$ cat config.mk
export PLATFORM = ihp-sg13g2
export DESIGN_NAME = mul_hilo_writeback
export DESIGN_NICKNAME = d
export VERILOG_FILES = /design/src/rtl/mul_hilo_writeback.sv
export SDC_FILE = /design/constraint.sdc
export NUM_CORES = 1
export LEC_CHECK = 0
export ABC_CLOCK_PERIOD_IN_PS = 900
export BUFFER_PORTS_ARGS = -buffer_cell sg13g2_buf_2
export CAP_MARGIN = 10
export CELL_PAD_IN_SITES_DETAIL_PLACEMENT = 1
export CELL_PAD_IN_SITES_GLOBAL_PLACEMENT = 2
export CORE_MARGIN = 17
export CORE_UTILIZATION = 31
export DETAILED_ROUTE_END_ITERATION = 12
export PLACE_DENSITY_LB_ADDON = 0.1
export REMOVE_ABC_BUFFERS = 1
export SLEW_MARGIN = 20
export SYNTH_ARGS = -nofsm -noshare
export SYNTH_HDL_FRONTEND = slang
export SYNTH_SLANG_ARGS = --single-unit
$ cat constraint.sdc
create_clock -name clock -period 0.9 [get_ports clock]
set_input_delay 0.18 -clock clock [delete_from_list [all_inputs] [get_ports clock]]
set_output_delay 0.18 -clock clock [all_outputs]
set_load 0.005 [all_outputs]
$ cat src/rtl/mul_hilo_writeback.sv
//------------------------------------------------------------------------------
// mul_hilo_writeback: latches a 64-bit multiplier product into HI/LO and drains
// both words over a valid/ready bus in a selectable order. Rev 1.0
//------------------------------------------------------------------------------
`default_nettype none

module mul_hilo_writeback #(
  parameter bit HI_FIRST = 1'b0
) (
  input  logic        clock,
  input  logic        reset,
  input  logic        prod_valid,
  input  logic [63:0] product,
  output logic        prod_ready,
  output logic        bus_valid,
  output logic [31:0] bus_data,
  output logic        bus_sel,
  input  logic        bus_ready,
  output logic [31:0] hi_out,
  output logic [31:0] lo_out,
  output logic        ovf,
  output logic        done
);

  typedef enum logic [1:0] {
    IDLE        = 2'd0,
    SEND_FIRST  = 2'd1,
    SEND_SECOND = 2'd2
  } state_t;

  state_t      state, state_n;
  logic [31:0] hi_q, hi_n;
  logic [31:0] lo_q, lo_n;
  logic        ovf_q, ovf_n;
  logic        bus_valid_q, bus_valid_n;
  logic [31:0] bus_data_q, bus_data_n;
  logic        bus_sel_q, bus_sel_n;
  logic        done_q, done_n;
  logic        prod_ready_q, prod_ready_n;

  always_ff @(posedge clock) begin
    if (reset) begin
      state <= IDLE;
    end else begin
      state <= state_n;
    end
  end

  always_comb begin
    state_n     = state;
    hi_n        = hi_q;
    lo_n        = lo_q;
    ovf_n       = ovf_q;
    bus_valid_n = bus_valid_q;
    bus_data_n  = bus_data_q;
    bus_sel_n   = bus_sel_q;
    done_n      = 1'b0;

    case (state)
      IDLE: begin
        if (prod_valid) begin
          hi_n        = product[63:32];
          lo_n        = product[31:0];
          // Fits in signed 32 bits only when HI is a pure sign extension of LO.
          ovf_n       = (product[63:32] != {32{product[31]}});
          state_n     = SEND_FIRST;
          bus_valid_n = 1'b1;
          bus_data_n  = HI_FIRST ? product[63:32] : product[31:0];
          bus_sel_n   = HI_FIRST;
        end
      end
      SEND_FIRST: begin
        if (bus_ready) begin
          state_n    = SEND_SECOND;
          bus_data_n = HI_FIRST ? lo_q : hi_q;
          bus_sel_n  = !HI_FIRST;
        end
      end
      SEND_SECOND: begin
        if (bus_ready) begin
          state_n     = IDLE;
          bus_valid_n = 1'b0;
          done_n      = 1'b1;
        end
      end
      default: begin
        state_n     = IDLE;
        bus_valid_n = 1'b0;
      end
    endcase

    prod_ready_n = (state_n == IDLE);
  end

  // Every output is a flop so no input reaches an output combinationally.
  always_ff @(posedge clock) begin
    if (reset) begin
      hi_q         <= 32'd0;
      lo_q         <= 32'd0;
      ovf_q        <= 1'b0;
      bus_valid_q  <= 1'b0;
      bus_data_q   <= 32'd0;
      bus_sel_q    <= 1'b0;
      done_q       <= 1'b0;
      prod_ready_q <= 1'b1;
    end else begin
      hi_q         <= hi_n;
      lo_q         <= lo_n;
      ovf_q        <= ovf_n;
      bus_valid_q  <= bus_valid_n;
      bus_data_q   <= bus_data_n;
      bus_sel_q    <= bus_sel_n;
      done_q       <= done_n;
      prod_ready_q <= prod_ready_n;
    end
  end

  assign prod_ready = prod_ready_q;
  assign bus_valid  = bus_valid_q;
  assign bus_data   = bus_data_q;
  assign bus_sel    = bus_sel_q;
  assign hi_out     = hi_q;
  assign lo_out     = lo_q;
  assign ovf        = ovf_q;
  assign done       = done_q;

endmodule

`default_nettype wire

### Word level (Yosys, flattened, before mapping)

Cells that the tools add are included.

| storage, ports and cells | value |
|---|---|
| output and inout port bits | 101 |
| register bits | 103 |
| bits of input ports | 68 |
| logic and storage cells | 38 |

| cells by class | value |
|---|---|
| bitwise operators | 2 |
| multiplexer cells | 14 |
| reduce and logical (&&, ||, !) cells | 7 |
| eq/ne operators | 6 |

Operators with widths:

| kind | number |
|---|---|
| $mux 32 | 2 |
| $pmux 32 s2 | 1 |
| $ne 32x32->1 | 1 |
| $mux 2 | 3 |
| $ne 2x2->1 const B | 3 |
| $pmux 2 s3 | 1 |
| $reduce_and 3->1 | 2 |
| $mux 1 | 5 |
| $logic_not 2->1 | 2 |
| $pmux 1 s3 | 1 |
| $eq 2x1->1 const B | 1 |
| $eq 2x2->1 const B | 1 |
| $not 1->1 | 2 |
| $pmux 1 s2 | 1 |
| $reduce_and 2->1 | 1 |
| $reduce_bool 2->1 | 1 |
| $reduce_or 2->1 | 1 |

### Depth between registers and ports, before layout

Gate-level depths: netlist (run 1).

| logic depth | value |
|---|---|
| word-level depth | 3 |
| depth in mapped cells | 8 |
| gate-level depth less buffers | 5 |

### Worst setup path before layout (run 1)

No wires, ideal clock.

| path | value |
|---|---|
| path kind | register to register |
| from | register state[0] |
| to | register bus_data_q[18] (netlist: bus_data[18]) |
| cell stages (with the launch flop) | 7 |
| data required time | 0.769 ns |
| slack | -0.033 ns |
| path buffers | 2 |
| library setup time | 0.131 ns |
| clock period less this slack | 0.933 ns |
| arrival time | 0.802 ns |
| cell sequence | dfrbpq_1 -> nor2b_2 -> buf_8 -> buf_4 -> mux2_1 -> nor2_1 -> nor3_2 |

| between the ends | value |
|---|---|
| longest elaborated chain between the ends | 3 |
| elaborated cells on any way between the ends | 7 |
| classes of those cells | eq/ne: 3; mux: 1; reduce/logical: 3 |

RTL lines:

| what | line | text |
|---|---|---|
| from (decl) | 31 | `state_t state, state_n;` |
| from (signal assigned) | 45 | `state <= state_n;` |
| $eq 2x1->1 or $logic_not 2->1 (tied branches) | 59 | `case (state)` |
| $ne 2x2->1 (no line) or $reduce_bool 2->1 (tied branches) | - |  |
| $reduce_and 3->1 (no line) | - |  |
| to (signal assigned) | 111 | `bus_data_q <= bus_data_n;` |
| to (decl) | 36 | `logic [31:0] bus_data_q, bus_data_n;` |

Several ways; a longest one is shown, not always the timed one.
A chain may end at the register's enable or synchronous reset.

### Worst setup path in the final report (run 1)

| path | value |
|---|---|
| from | register state[0] |
| to | register bus_data_q[6] (netlist: bus_data[6]) |

The elaborated chain is that of the path after synthesis.

==> out/results.txt, run 1 <==
DR vias = 4628
Hold crit path type = in -> reg
Ports = 169
Top cells by count, synth = nand2_1, dfrbpq_1, a21oi_1
Fin area = 14700 um2
Post-DP HPWL = 20.7 mm
Cell accounting for the most synthesized area = dfrbpq_1
Avg Inst Size Synth = 18.0 um2
RePlAce Congestion = 0.539
Max IR drop VDD = 10900 uV
Die Height = 208 um
Vias per cell = 5.12
Clk buf depth = 2
Max Freq = 1.02 GHz
Post-placement cell area = 12500 um2
Critical Path AT = 1.16 ns
Cell Rows = 45
Reg2reg setup slack = -0.08 ns
Post-Layout Cell Count = 904
Top cell type's share of synthesized area = 0.538
Worst Hold Endpoint = lo_out[25]
DRC viols = 0
Top-count cell post-synth = nand2_1
Worst-Margin Slew = 0.277 ns
Core ar. = 29500 um2
Largest net degree at the start of global routing = 17
Storage cell area = 5050 um2
Hold path depth = 3
RR Endpoint = bus_data[6]
Final wirelength = 25.9 mm
Clk sinks = 103
Worst-path clk slew = 0.03 ns
Fin crit period = 0.981 ns
Max Cap Viol = 0
Die Width = 208 um
Seq cells post-synth = 103
Worst Setup Path Type = reg -> reg
RSZ-0062 raised after global routing = true
Min-delay src = product[25]
Critical Path Most Common Cell = buf_8
Setup TNS = -2.03 ns
Iter 0 DRT Violations = 204
Setup Skew = 0.00259 ns
Distinct cells, synth = 25
Crit-path cells = nor2b_2 -> buf_8 -> a21oi_2 -> buf_8 -> buf_16 -> nor2_2 -> nor3_2
Inserted Diodes = 0
R2R cell count = 7
Setup violations, final = 46
Routed len/inst = 28.7 um
Vias in the first global route = 5169
Layout area overhead = 57.0%
Critical Path Fanout Max = 8
Top_reg_cell synth = dfrbpq_1
Leakage = 969 nW
Initial antenna violation count = 0
CP Capture Type = flop
Crit-path max cell delay = 0.19 ns
Status = finished, violations left
Global-route wire length before repair = 38.2 mm
FF-to-FF Start = state[0]
Period utilization = 1.09
Startpoint class of the critical path = flop
Failing checks = max-fanout violations, negative setup slack
ANT nets after route = 0
Synthesized instance count = 520
PortBufs = 168
Clk root buf = buf_8
H-tree Lvls = 4
Tapcells = 0
YS warnings = 1
Layout fillers = 1950
CTS buffer count = 17
Starting density of the core = 0.318
Final nets = 965
Area of the multi-input gates = 4310 um2
Worst skew pair latency = 0.30 ns
Final Hold Violating Endpoints = 0
Die area = 43200 um2
Share of cells above drive strength 1 = 0.527
Gr ovfl total = 0
Synthesized cell area = 9380 um2
Final Worst Setup Slack = -0.0808 ns
Synth top area cells = dfrbpq_1, nand2_1, a21oi_1
Pwr Density = 889 nW/um2
Drt pass-1 iters = 4
Critical path's slowest cell = dfrbpq_2
CTS tree = built
Slew Viols, Final = 0
Max-fanout violation count = 1
WP data required = 1.08 ns
GR Util All Layers = 0.0794
Slew headroom = 0.890
DP Cell Count = 866
Sequential fraction of the synthesis area = 0.538
[report_power, final]
| part | internal (mW) | switching [mW] | total [mW] |
|---|---|---|---|
| registers | 6.62 | 0.159 | 6.78 |
| logic | 1.20 | 0.973 | 2.18 |
| clock network | 2.69 | 1.43 | 4.12 |
[per-layer routing]
layer | up-vias | routed length [um] | share of wire | track usage
Metal1 | 2487 | - | - | -
Metal2 | 2092 | 14500 | 0.56 | 0.200
Metal3 | 49 | 11200 | 0.43 | 0.125
Metal4 | 0 | 244 | 0.0094 | 0.000617
Metal5 | - | 0 | 0 | 0
[metrics by stage]
stage          total power, mW  setup WS, ns  hold slack [ns]   util
5_1_grt                   13.6        -0.125           0.0310  0.499
3_3_place_gp              8.51        -0.187            0.285  0.423
4_1_cts                   12.9       -0.0755           0.0330  0.469
2_1_floorplan             7.44        -0.815            0.233      -
6_report                  13.1       -0.0808           0.0540  0.499
3_5_place_dp              8.54        -0.381            0.291  0.424
[how the worst max path moves through the flow]
stage	startpoint	endpoint	slack [ns]	cells past startpoint
CTS	state[0]	bus_data[31]	-0.08	7
global placement	product[50]	ovf	-0.19	6
detailed placement	state[1]	hi_out[18]	-0.38	7
global route	state[0]	bus_data[9]	-0.12	7
floorplan	state[1]	bus_data[0]	-0.81	5
finish	state[0]	bus_data[6]	-0.08	7
[flip-flops by register name, summed over array words and instances, names as in the netlist]
register and count:
bus_sel 1, bus_data 32, done 1, state 2
prod_ready 1, ovf 1, bus_valid 1, lo_out 32
hi_out 32
[worst max-delay path, delay by kind of cell (launching register included)]
family	cells	cell delay, ns
compound gates	1	0.09
buf+inv	3	0.31
flops	1	0.19
simple gates	3	0.26
[cell families (layout without fill, tap and decap cells)]
group                  Yosys count  count (layout)  share of synthesized area
and+or+nand+nor                265             265                      0.254
DFF                            103             103                      0.538
AOI/OAI and AO/OA               75              75                     0.0753
buffers and inverters           44             326                     0.0697
muxes                           32              32                     0.0619
other                            1             103                   0.000774
[layout make-up]
type                       instances  area share
sequential                       103       0.343
clock buffer                      17      0.0509
multi-input combinational        372       0.293
clock inverter                     9     0.00333
tie                              103      0.0508
timing repair buffer             297       0.258
inverter                           3     0.00111
[timing repair]
action | in CTS | in global routing
setup buffers | 7 | 5
hold buffers | 0 | 0
endpoints found under the hold margin | 0 | 0
setup endpoints to repair | 99 | 98
resized for setup | 73 | 134
pin swaps | 25 | 61
cloned | 0 | 0
[cells in the final DEF, fill, tap and decap left out, drive strengths merged, types with 2 or more instances in the layout]
cell type and instances:
tiehi 103, buf 314, nor4 4, nand2 134, mux2 32, dfrbpq 103, nand3 4, nor2 75
a21oi 69, a221oi 2, nand4 7, nor3 38, inv 12, a22oi 2
Note: power is estimated with default switching activity, not from simulation.
==> inputs of run 2 (changes only) <==
PLACE_DENSITY_LB_ADDON = 0.2   (was 0.1)
==> run 2 against run 1 <==
Effect of this change:
- the run still ends with max-fanout violations, negative setup slack unresolved
- critical endpoint is now bus_data[30]
- maximum frequency shrank 1.6%
- clock power barely moved
- count of clock-buffer cells in the layout unchanged
- setup slack got worse by 0.016 ns
- cell count is 0.55% higher
==> out/results.txt, run 2 (synthesis gave the netlist of run 1 again) <==
Status = finished, violations left
Failing checks = max-fanout violations, negative setup slack
Hold path depth = 3 (unchanged)
Inserted Diodes = 0 (unchanged)
Startpoint class of the critical path = flop
Cell Rows = 45 (unchanged)
Pwr Density = 868 nW/um2 (-2.3%)
Max Freq = 1.00 GHz (-1.6%)
Core ar. = 29500 um2 (unchanged)
Max-fanout violation count = 1 (unchanged)
Clk buf depth = 2 (unchanged)
Vias in the first global route = 5316 (+2.8%)
Final wirelength = 26.2 mm (+0.91%)
Critical Path Fanout Max = 8 (unchanged)
Worst-Margin Slew = 0.252 ns (-0.0248 ns)
RR Endpoint = bus_data[30]
Max Cap Viol = 0 (unchanged)
Max IR drop VDD = 7520 uV (-31%)
Leakage = 943 nW (-2.7%)
Post-Layout Cell Count = 909 (+0.55%)
Final Hold Violating Endpoints = 0 (unchanged)
Final nets = 970 (+0.52%)
CP Capture Type = flop
Largest net degree at the start of global routing = 17 (unchanged)
FF-to-FF Start = state[0]
Reg2reg setup slack = -0.1 ns (-0.02 ns)
Gr ovfl total = 0 (unchanged)
WP data required = 1.08 ns (about the same)
DR vias = 4609 (-0.41%)
Worst Setup Path Type = reg -> reg
Worst Hold Endpoint = lo_out[3]
Hold crit path type = in -> reg
Share of cells above drive strength 1 = 0.594 (+0.0675)
Fin crit period = 0.997 ns (+0.0162 ns)
Initial antenna violation count = 0 (unchanged)
Iter 0 DRT Violations = 150 (-26%)
Drt pass-1 iters = 4 (unchanged)
GR Util All Layers = 0.0799 (+0.000476)
Clk sinks = 103 (unchanged)
Critical Path AT = 1.18 ns (+0.02 ns)
Slew Viols, Final = 0 (unchanged)
Die area = 43200 um2 (unchanged)
DRC viols = 0 (unchanged)
Layout area overhead = 62.3%
Final Worst Setup Slack = -0.0971 ns (-0.0162 ns)
ANT nets after route = 0 (unchanged)
DP Cell Count = 866 (unchanged)
Commonest cells after routing, fill and taps aside = buf_2, nand2_2, tiehi, dfrbpq_1, a21oi_2
Die Height = 208 um (unchanged)
Worst-case hold slack = 0.0572 ns (+0.00320 ns)
CTS buffer count = 17 (unchanged)
Vias per cell = 5.07 (-0.96%)
Post-DP HPWL = 20.6 mm (-0.58%)
H-tree Lvls = 4 (unchanged)
Routed len/inst = 28.8 um (+0.35%)
R2R cell count = 6 (-1)
Setup Skew = 0.00282 ns (+0.000229 ns)
PortBufs = 168 (unchanged)
CTS tree = built
Slew headroom = 0.899 (+0.00988)
Worst-path clk slew = 0.03 ns (about the same)
Ports = 169 (unchanged)
Min-delay src = product[3]
RSZ-0062 raised after global routing = true
Most common cell after layout, fill and taps aside = buf_2
Clk root buf = buf_8
Die Width = 208 um (unchanged)
Global-route wire length before repair = 38.8 mm (+1.4%)
RePlAce Congestion = 0.511 (-5.3%)
Tapcells = 0 (unchanged)
Starting density of the core = 0.318 (unchanged)
Setup violations, final = 72 (+57%)
Worst skew pair latency = 0.30 ns (about the same)
Period utilization = 1.11 (+0.0180)
==> run 2: cell count changes in the layout (fill, tap and decap cells not counted), moves of 2 or more <==
cell / previous run / this run
a21oi_1: 18 / 4
a21oi_2: 51 / 65
buf_1: 55 / 52
buf_16: 34 / 38
buf_2: 182 / 184
buf_4: 6 / 2
buf_8: 37 / 43
nand2_1: 66 / 27
nand2_2: 68 / 107
nor3_1: 8 / 6
nor3_2: 30 / 32
==> run 2: worst max-delay path, cell delays in order (launching register included) <==
cell and delay [ns]:
dfrbpq_2 0.19, nor2b_2 0.17, buf_8 0.14, buf_2 0.10
mux2_1 0.17, nor2_2 0.07, nor3_2 0.04
==> run 2: timing repair <==
action | 4_1_cts | 5_1_grt
resized for setup | 101 | 183
hold buffers | 0 | 0
setup buffers | 11 | 6
setup endpoints to repair | 100 | 102
pin swaps | 48 | 58
==> run 2: layout make-up <==
cell class	count	area [um2]
fillers	1929	14300
flip-flops and latches	103	5050
multi-input cells	372	4540
repair buffers	302	4060
clock buffers	17	749
tie cells	103	748
clock inverters	9	49.0
inverters	3	16.3
==> run 2: worst max path at each step <==
stage                               to  slack [ns]        start
after global placement             ovf       -0.20  product[50]
after CTS                  bus_data[6]       -0.07     state[0]
after floorplan            bus_data[0]       -0.81     state[1]
after detailed placement           ovf       -0.19  product[50]
after global routing      bus_data[30]       -0.15     state[0]
final                     bus_data[30]        -0.1     state[0]
==> run 2: where the power goes <==
group          switching [mW]  internal, mW
registers               0.169          6.62
clock network            1.40          2.69
logic                    1.03          1.30
total                    2.59          10.6
==> run 2: per-stage QoR <==
step           TNS [ns]  power, mW  setup slack, ns  instance area, um2   util
3_3_place_gp      -5.70       8.49           -0.202               12500  0.424
3_5_place_dp      -8.30       8.53           -0.194               12500  0.424
2_1_floorplan    -65.31       7.44           -0.815                9480      -
4_1_cts           -3.15       13.0          -0.0735               14000  0.477
6_report          -2.52       13.2          -0.0971               15200  0.516
5_1_grt           -9.23       13.7           -0.148               15200  0.516
==> run 2: routing by layer <==
metal   up-vias  wire, um  global-route usage
Metal2     2081     15100               0.207
Metal1     2492         -                   -
Metal3       36     10700               0.120
Metal4        0       367             0.00185
Metal5        -         0                   0
==> inputs of run 3 (changes only) <==
--- a/config.mk
+++ b/config.mk
@@ -20,2 +20,3 @@
 export SYNTH_HDL_FRONTEND = slang
 export SYNTH_SLANG_ARGS = --single-unit
+export TNS_END_PERCENT = 30
==> constraint.sdc (replaced) <==
create_clock -name clock -period 0.9 [get_ports clock]
set_input_delay 0.09 -clock clock [delete_from_list [all_inputs] [get_ports clock]]
set_output_delay 0.09 -clock clock [all_outputs]
set_load 0.005 [all_outputs]
==> run 3 against run 2 <==
Effect of this change:
- the flow still finishes with violations (max-fanout violations, negative setup slack)
- sequential share of layout area rose by 1.0 points
- maximum frequency increased by 2.6%
- flip-flop and latch count is the same
- total power down 1.9%
- first-iteration DRC count fell by 7.3%
- critical path depth rose by 1
- hold slack lost 0.015 ns
- non-clock buffer count up 28
- clock power about the same
- critical endpoint is now bus_data[25]
==> out/results.txt, run 3 (synthesis gave the netlist of run 1 again) <==
Final wirelength = 25.7 mm (-1.6%)
Most common cell after layout, fill and taps aside = buf_2
Worst Path Buf+Inv = 2 (unchanged)
Reg power frac = 0.523 (+0.009)
Final Hold Violating Endpoints = 0 (unchanged)
Period utilization = 1.08 (-0.0282)
GR Util All Layers = 0.0798 (-0.000136)
Layout fillers = 1958 (+1.5%)
Pwr Density = 878 nW/um2 (+1.2%)
Crit-path max cell delay = 0.19 ns (about the same)
Slew Viols, Final = 0 (unchanged)
RR Endpoint = bus_data[25]
Initial antenna violation count = 0 (unchanged)
Switching share of total power = 0.192 (-0.00439)
Drt pass-1 iters = 4 (unchanged)
Die Width = 208 um (unchanged)
Worst Setup Path Type = reg -> reg
RSZ-0062 raised after global routing = true
Reg2reg setup slack = -0.07 ns (+0.03 ns)
H-tree Lvls = 4 (unchanged)
Crit-path cells = nor2_2 -> and2_2 -> a21o_2 -> buf_16 -> buf_4 -> nor2_2 -> nor3_2
Cell Rows = 45 (unchanged)
Die area = 43200 um2 (unchanged)
Critical Path Most Common Cell = nor2_2
Tapcells = 0 (unchanged)
Worst Setup Slack post-DPL = -0.136 ns (+0.0580 ns)
Iter 0 DRT Violations = 139 (-7.3%)
Worst skew pair latency = 0.30 ns (about the same)
DR vias = 4704 (+2.1%)
FF-to-FF Start = state[1]
Routed len/inst = 27.5 um (-4.6%)
Inserted Diodes = 0 (unchanged)
CP top delay family = simple AND/OR/NAND/NOR gates
RePlAce Congestion = 0.521 (+2.0%)
Core ar. = 29500 um2 (unchanged)
ANT nets after route = 0 (unchanged)
Hold crit path type = in -> reg
Status = finished, violations left
Clock Power Share = 0.317 (+0.007)
Gr ovfl total = 0 (unchanged)
Startpoint class of the critical path = flop
Clk root buf = buf_8
Storage cell area = 5050 um2 (unchanged)
CP Capture Type = flop
WP data required = 1.08 ns (about the same)
Max IR drop VDD = 30300 uV (+300%)
Clk sinks = 103 (unchanged)
PortBufs = 168 (unchanged)
Leakage = 960 nW (+1.9%)
Final Worst Setup Slack = -0.0717 ns (+0.0254 ns)
Metal4 WL = 420 um (+14%)
Max Cap Viol = 0 (unchanged)
Vias in the first global route = 5358 (+0.79%)
Max-fanout violation count = 1 (unchanged)
Commonest cells after routing, fill and taps aside = buf_2, nand2_1, tiehi, dfrbpq_1, nor2_2
Setup violations, final = 48 (-33%)
Slew headroom = 0.914 (+0.0148)
Die Height = 208 um (unchanged)
Worst-path clk slew = 0.03 ns (about the same)
Routed wire length on Metal3 = 10.5 mm (-1.1%)
Area of the multi-input gates = 4030 um2 (-11%)
Hold path depth = 3 (unchanged)
CTS buffer count = 17 (unchanged)
Post-placement cell area = 12300 um2 (-1.5%)
Setup Skew = 0.00520 ns (+0.00238 ns)
Global-route wire length before repair = 38.4 mm (-0.87%)
Metal2 WL = 14.8 mm (-2.4%)
Worst-Margin Slew = 0.215 ns (-0.0371 ns)
Net Switching = 2.49 mW (-4.1%)
Critical Path AT = 1.15 ns (-0.03 ns)
CP Depth = 7 (+1)
Failing checks = max-fanout violations, negative setup slack
Critical path's slowest cell = dfrbpq_2
Post-Layout Cell Count = 937 (+3.1%)
Starting density of the core = 0.318 (unchanged)
Post-DP HPWL = 20.1 mm (-2.1%)
Vias per cell = 5.02 (-0.99%)
CTS tree = built
DP Cell Count = 851 (-1.7%)
Ports = 169 (unchanged)
Layout area overhead = 57.4%
Fin crit period = 0.972 ns (-0.0254 ns)
DRC viols = 0 (unchanged)
Max Freq = 1.03 GHz (+2.6%)
Logic gate share of total power = 0.160 (-0.016)
R2R cell count = 7 (+1)
Share of cells above drive strength 1 = 0.428 (-0.166)
Critical Path Fanout Max = 8 (unchanged)
Clk buf depth = 2 (unchanged)
Fin area = 14800 um2 (-3.0%)
Worst Hold Endpoint = bus_sel
Min-delay src = bus_ready
Int Power = 10.5 mW (-1.3%)
Largest net degree at the start of global routing = 17 (unchanged)
Final nets = 998 (+2.9%)
## run 3: changes by cell type in the layout (fill, tap and decap cells not counted), sizes merged
cell	change
dlygate4sd3	+48
buf	-20
## run 3: area by class of cell
class                      instances  share of cell area
clock buffer                      17              0.0508
timing repair buffer             330               0.279
inverter                           3             0.00111
multi-input combinational        372               0.273
tie                              103              0.0506
clock inverter                     9             0.00332
sequential                       103               0.342
## run 3: what timing repair did
| item | CTS | global route |
|---|---|---|
| hold endpoints to repair | 48 | 0 |
| endpoints found under the setup margin | 99 | 102 |
| pin swaps | 27 | 23 |
| hold buffers | 48 | 0 |
| setup buffers | 6 | 6 |
| gates resized for setup | 68 | 62 |
## run 3: worst max-delay path by stage
stage                      startpoint      endpoint  slack (ns)
after CTS                    state[0]  bus_data[30]       -0.06
after detailed placement  product[35]           ovf       -0.14
after global routing         state[1]   bus_data[4]       -0.15
after global placement    product[35]           ovf       -0.11
final                        state[1]  bus_data[25]       -0.07
after floorplan              state[1]   bus_data[0]       -0.81
## run 3: worst min-delay path: stages
cell,delay (ns)
buf_2,0.10
a22oi_1,0.08
nor2_1,0.04
## run 3: power by group through the flow
stage                     combinational (mW)  clock, mW  sequential [mW]
after CTS                               1.95       4.21             6.78
after global routing                    2.26       4.38             6.81
after floorplan                        0.640          0             6.80
after detailed placement                1.65          0             6.84
after global placement                  1.62          0             6.83
final                                   2.07       4.11             6.78
## run 3: metal layers
metal,vias up,track usage,part of all wire
Metal3,28,0.118,0.41
Metal2,2129,0.208,0.57
Metal5,-,0,0
Metal4,0,0.00308,0.016
Metal1,2547,-,-
## run 3: stage by stage
step | power [mW] | TNS (ns) | hold slack [ns] | utilization
global placement | 8.45 | -5.09 | 0.268 | 0.417
finish | 13.0 | -2.17 | 0.0423 | 0.501
CTS | 12.9 | -2.66 | 0.0203 | 0.485
detailed placement | 8.49 | -6.60 | 0.272 | 0.417
global route | 13.4 | -7.14 | 0.0237 | 0.501
floorplan | 7.44 | -65.31 | 0.143 | -
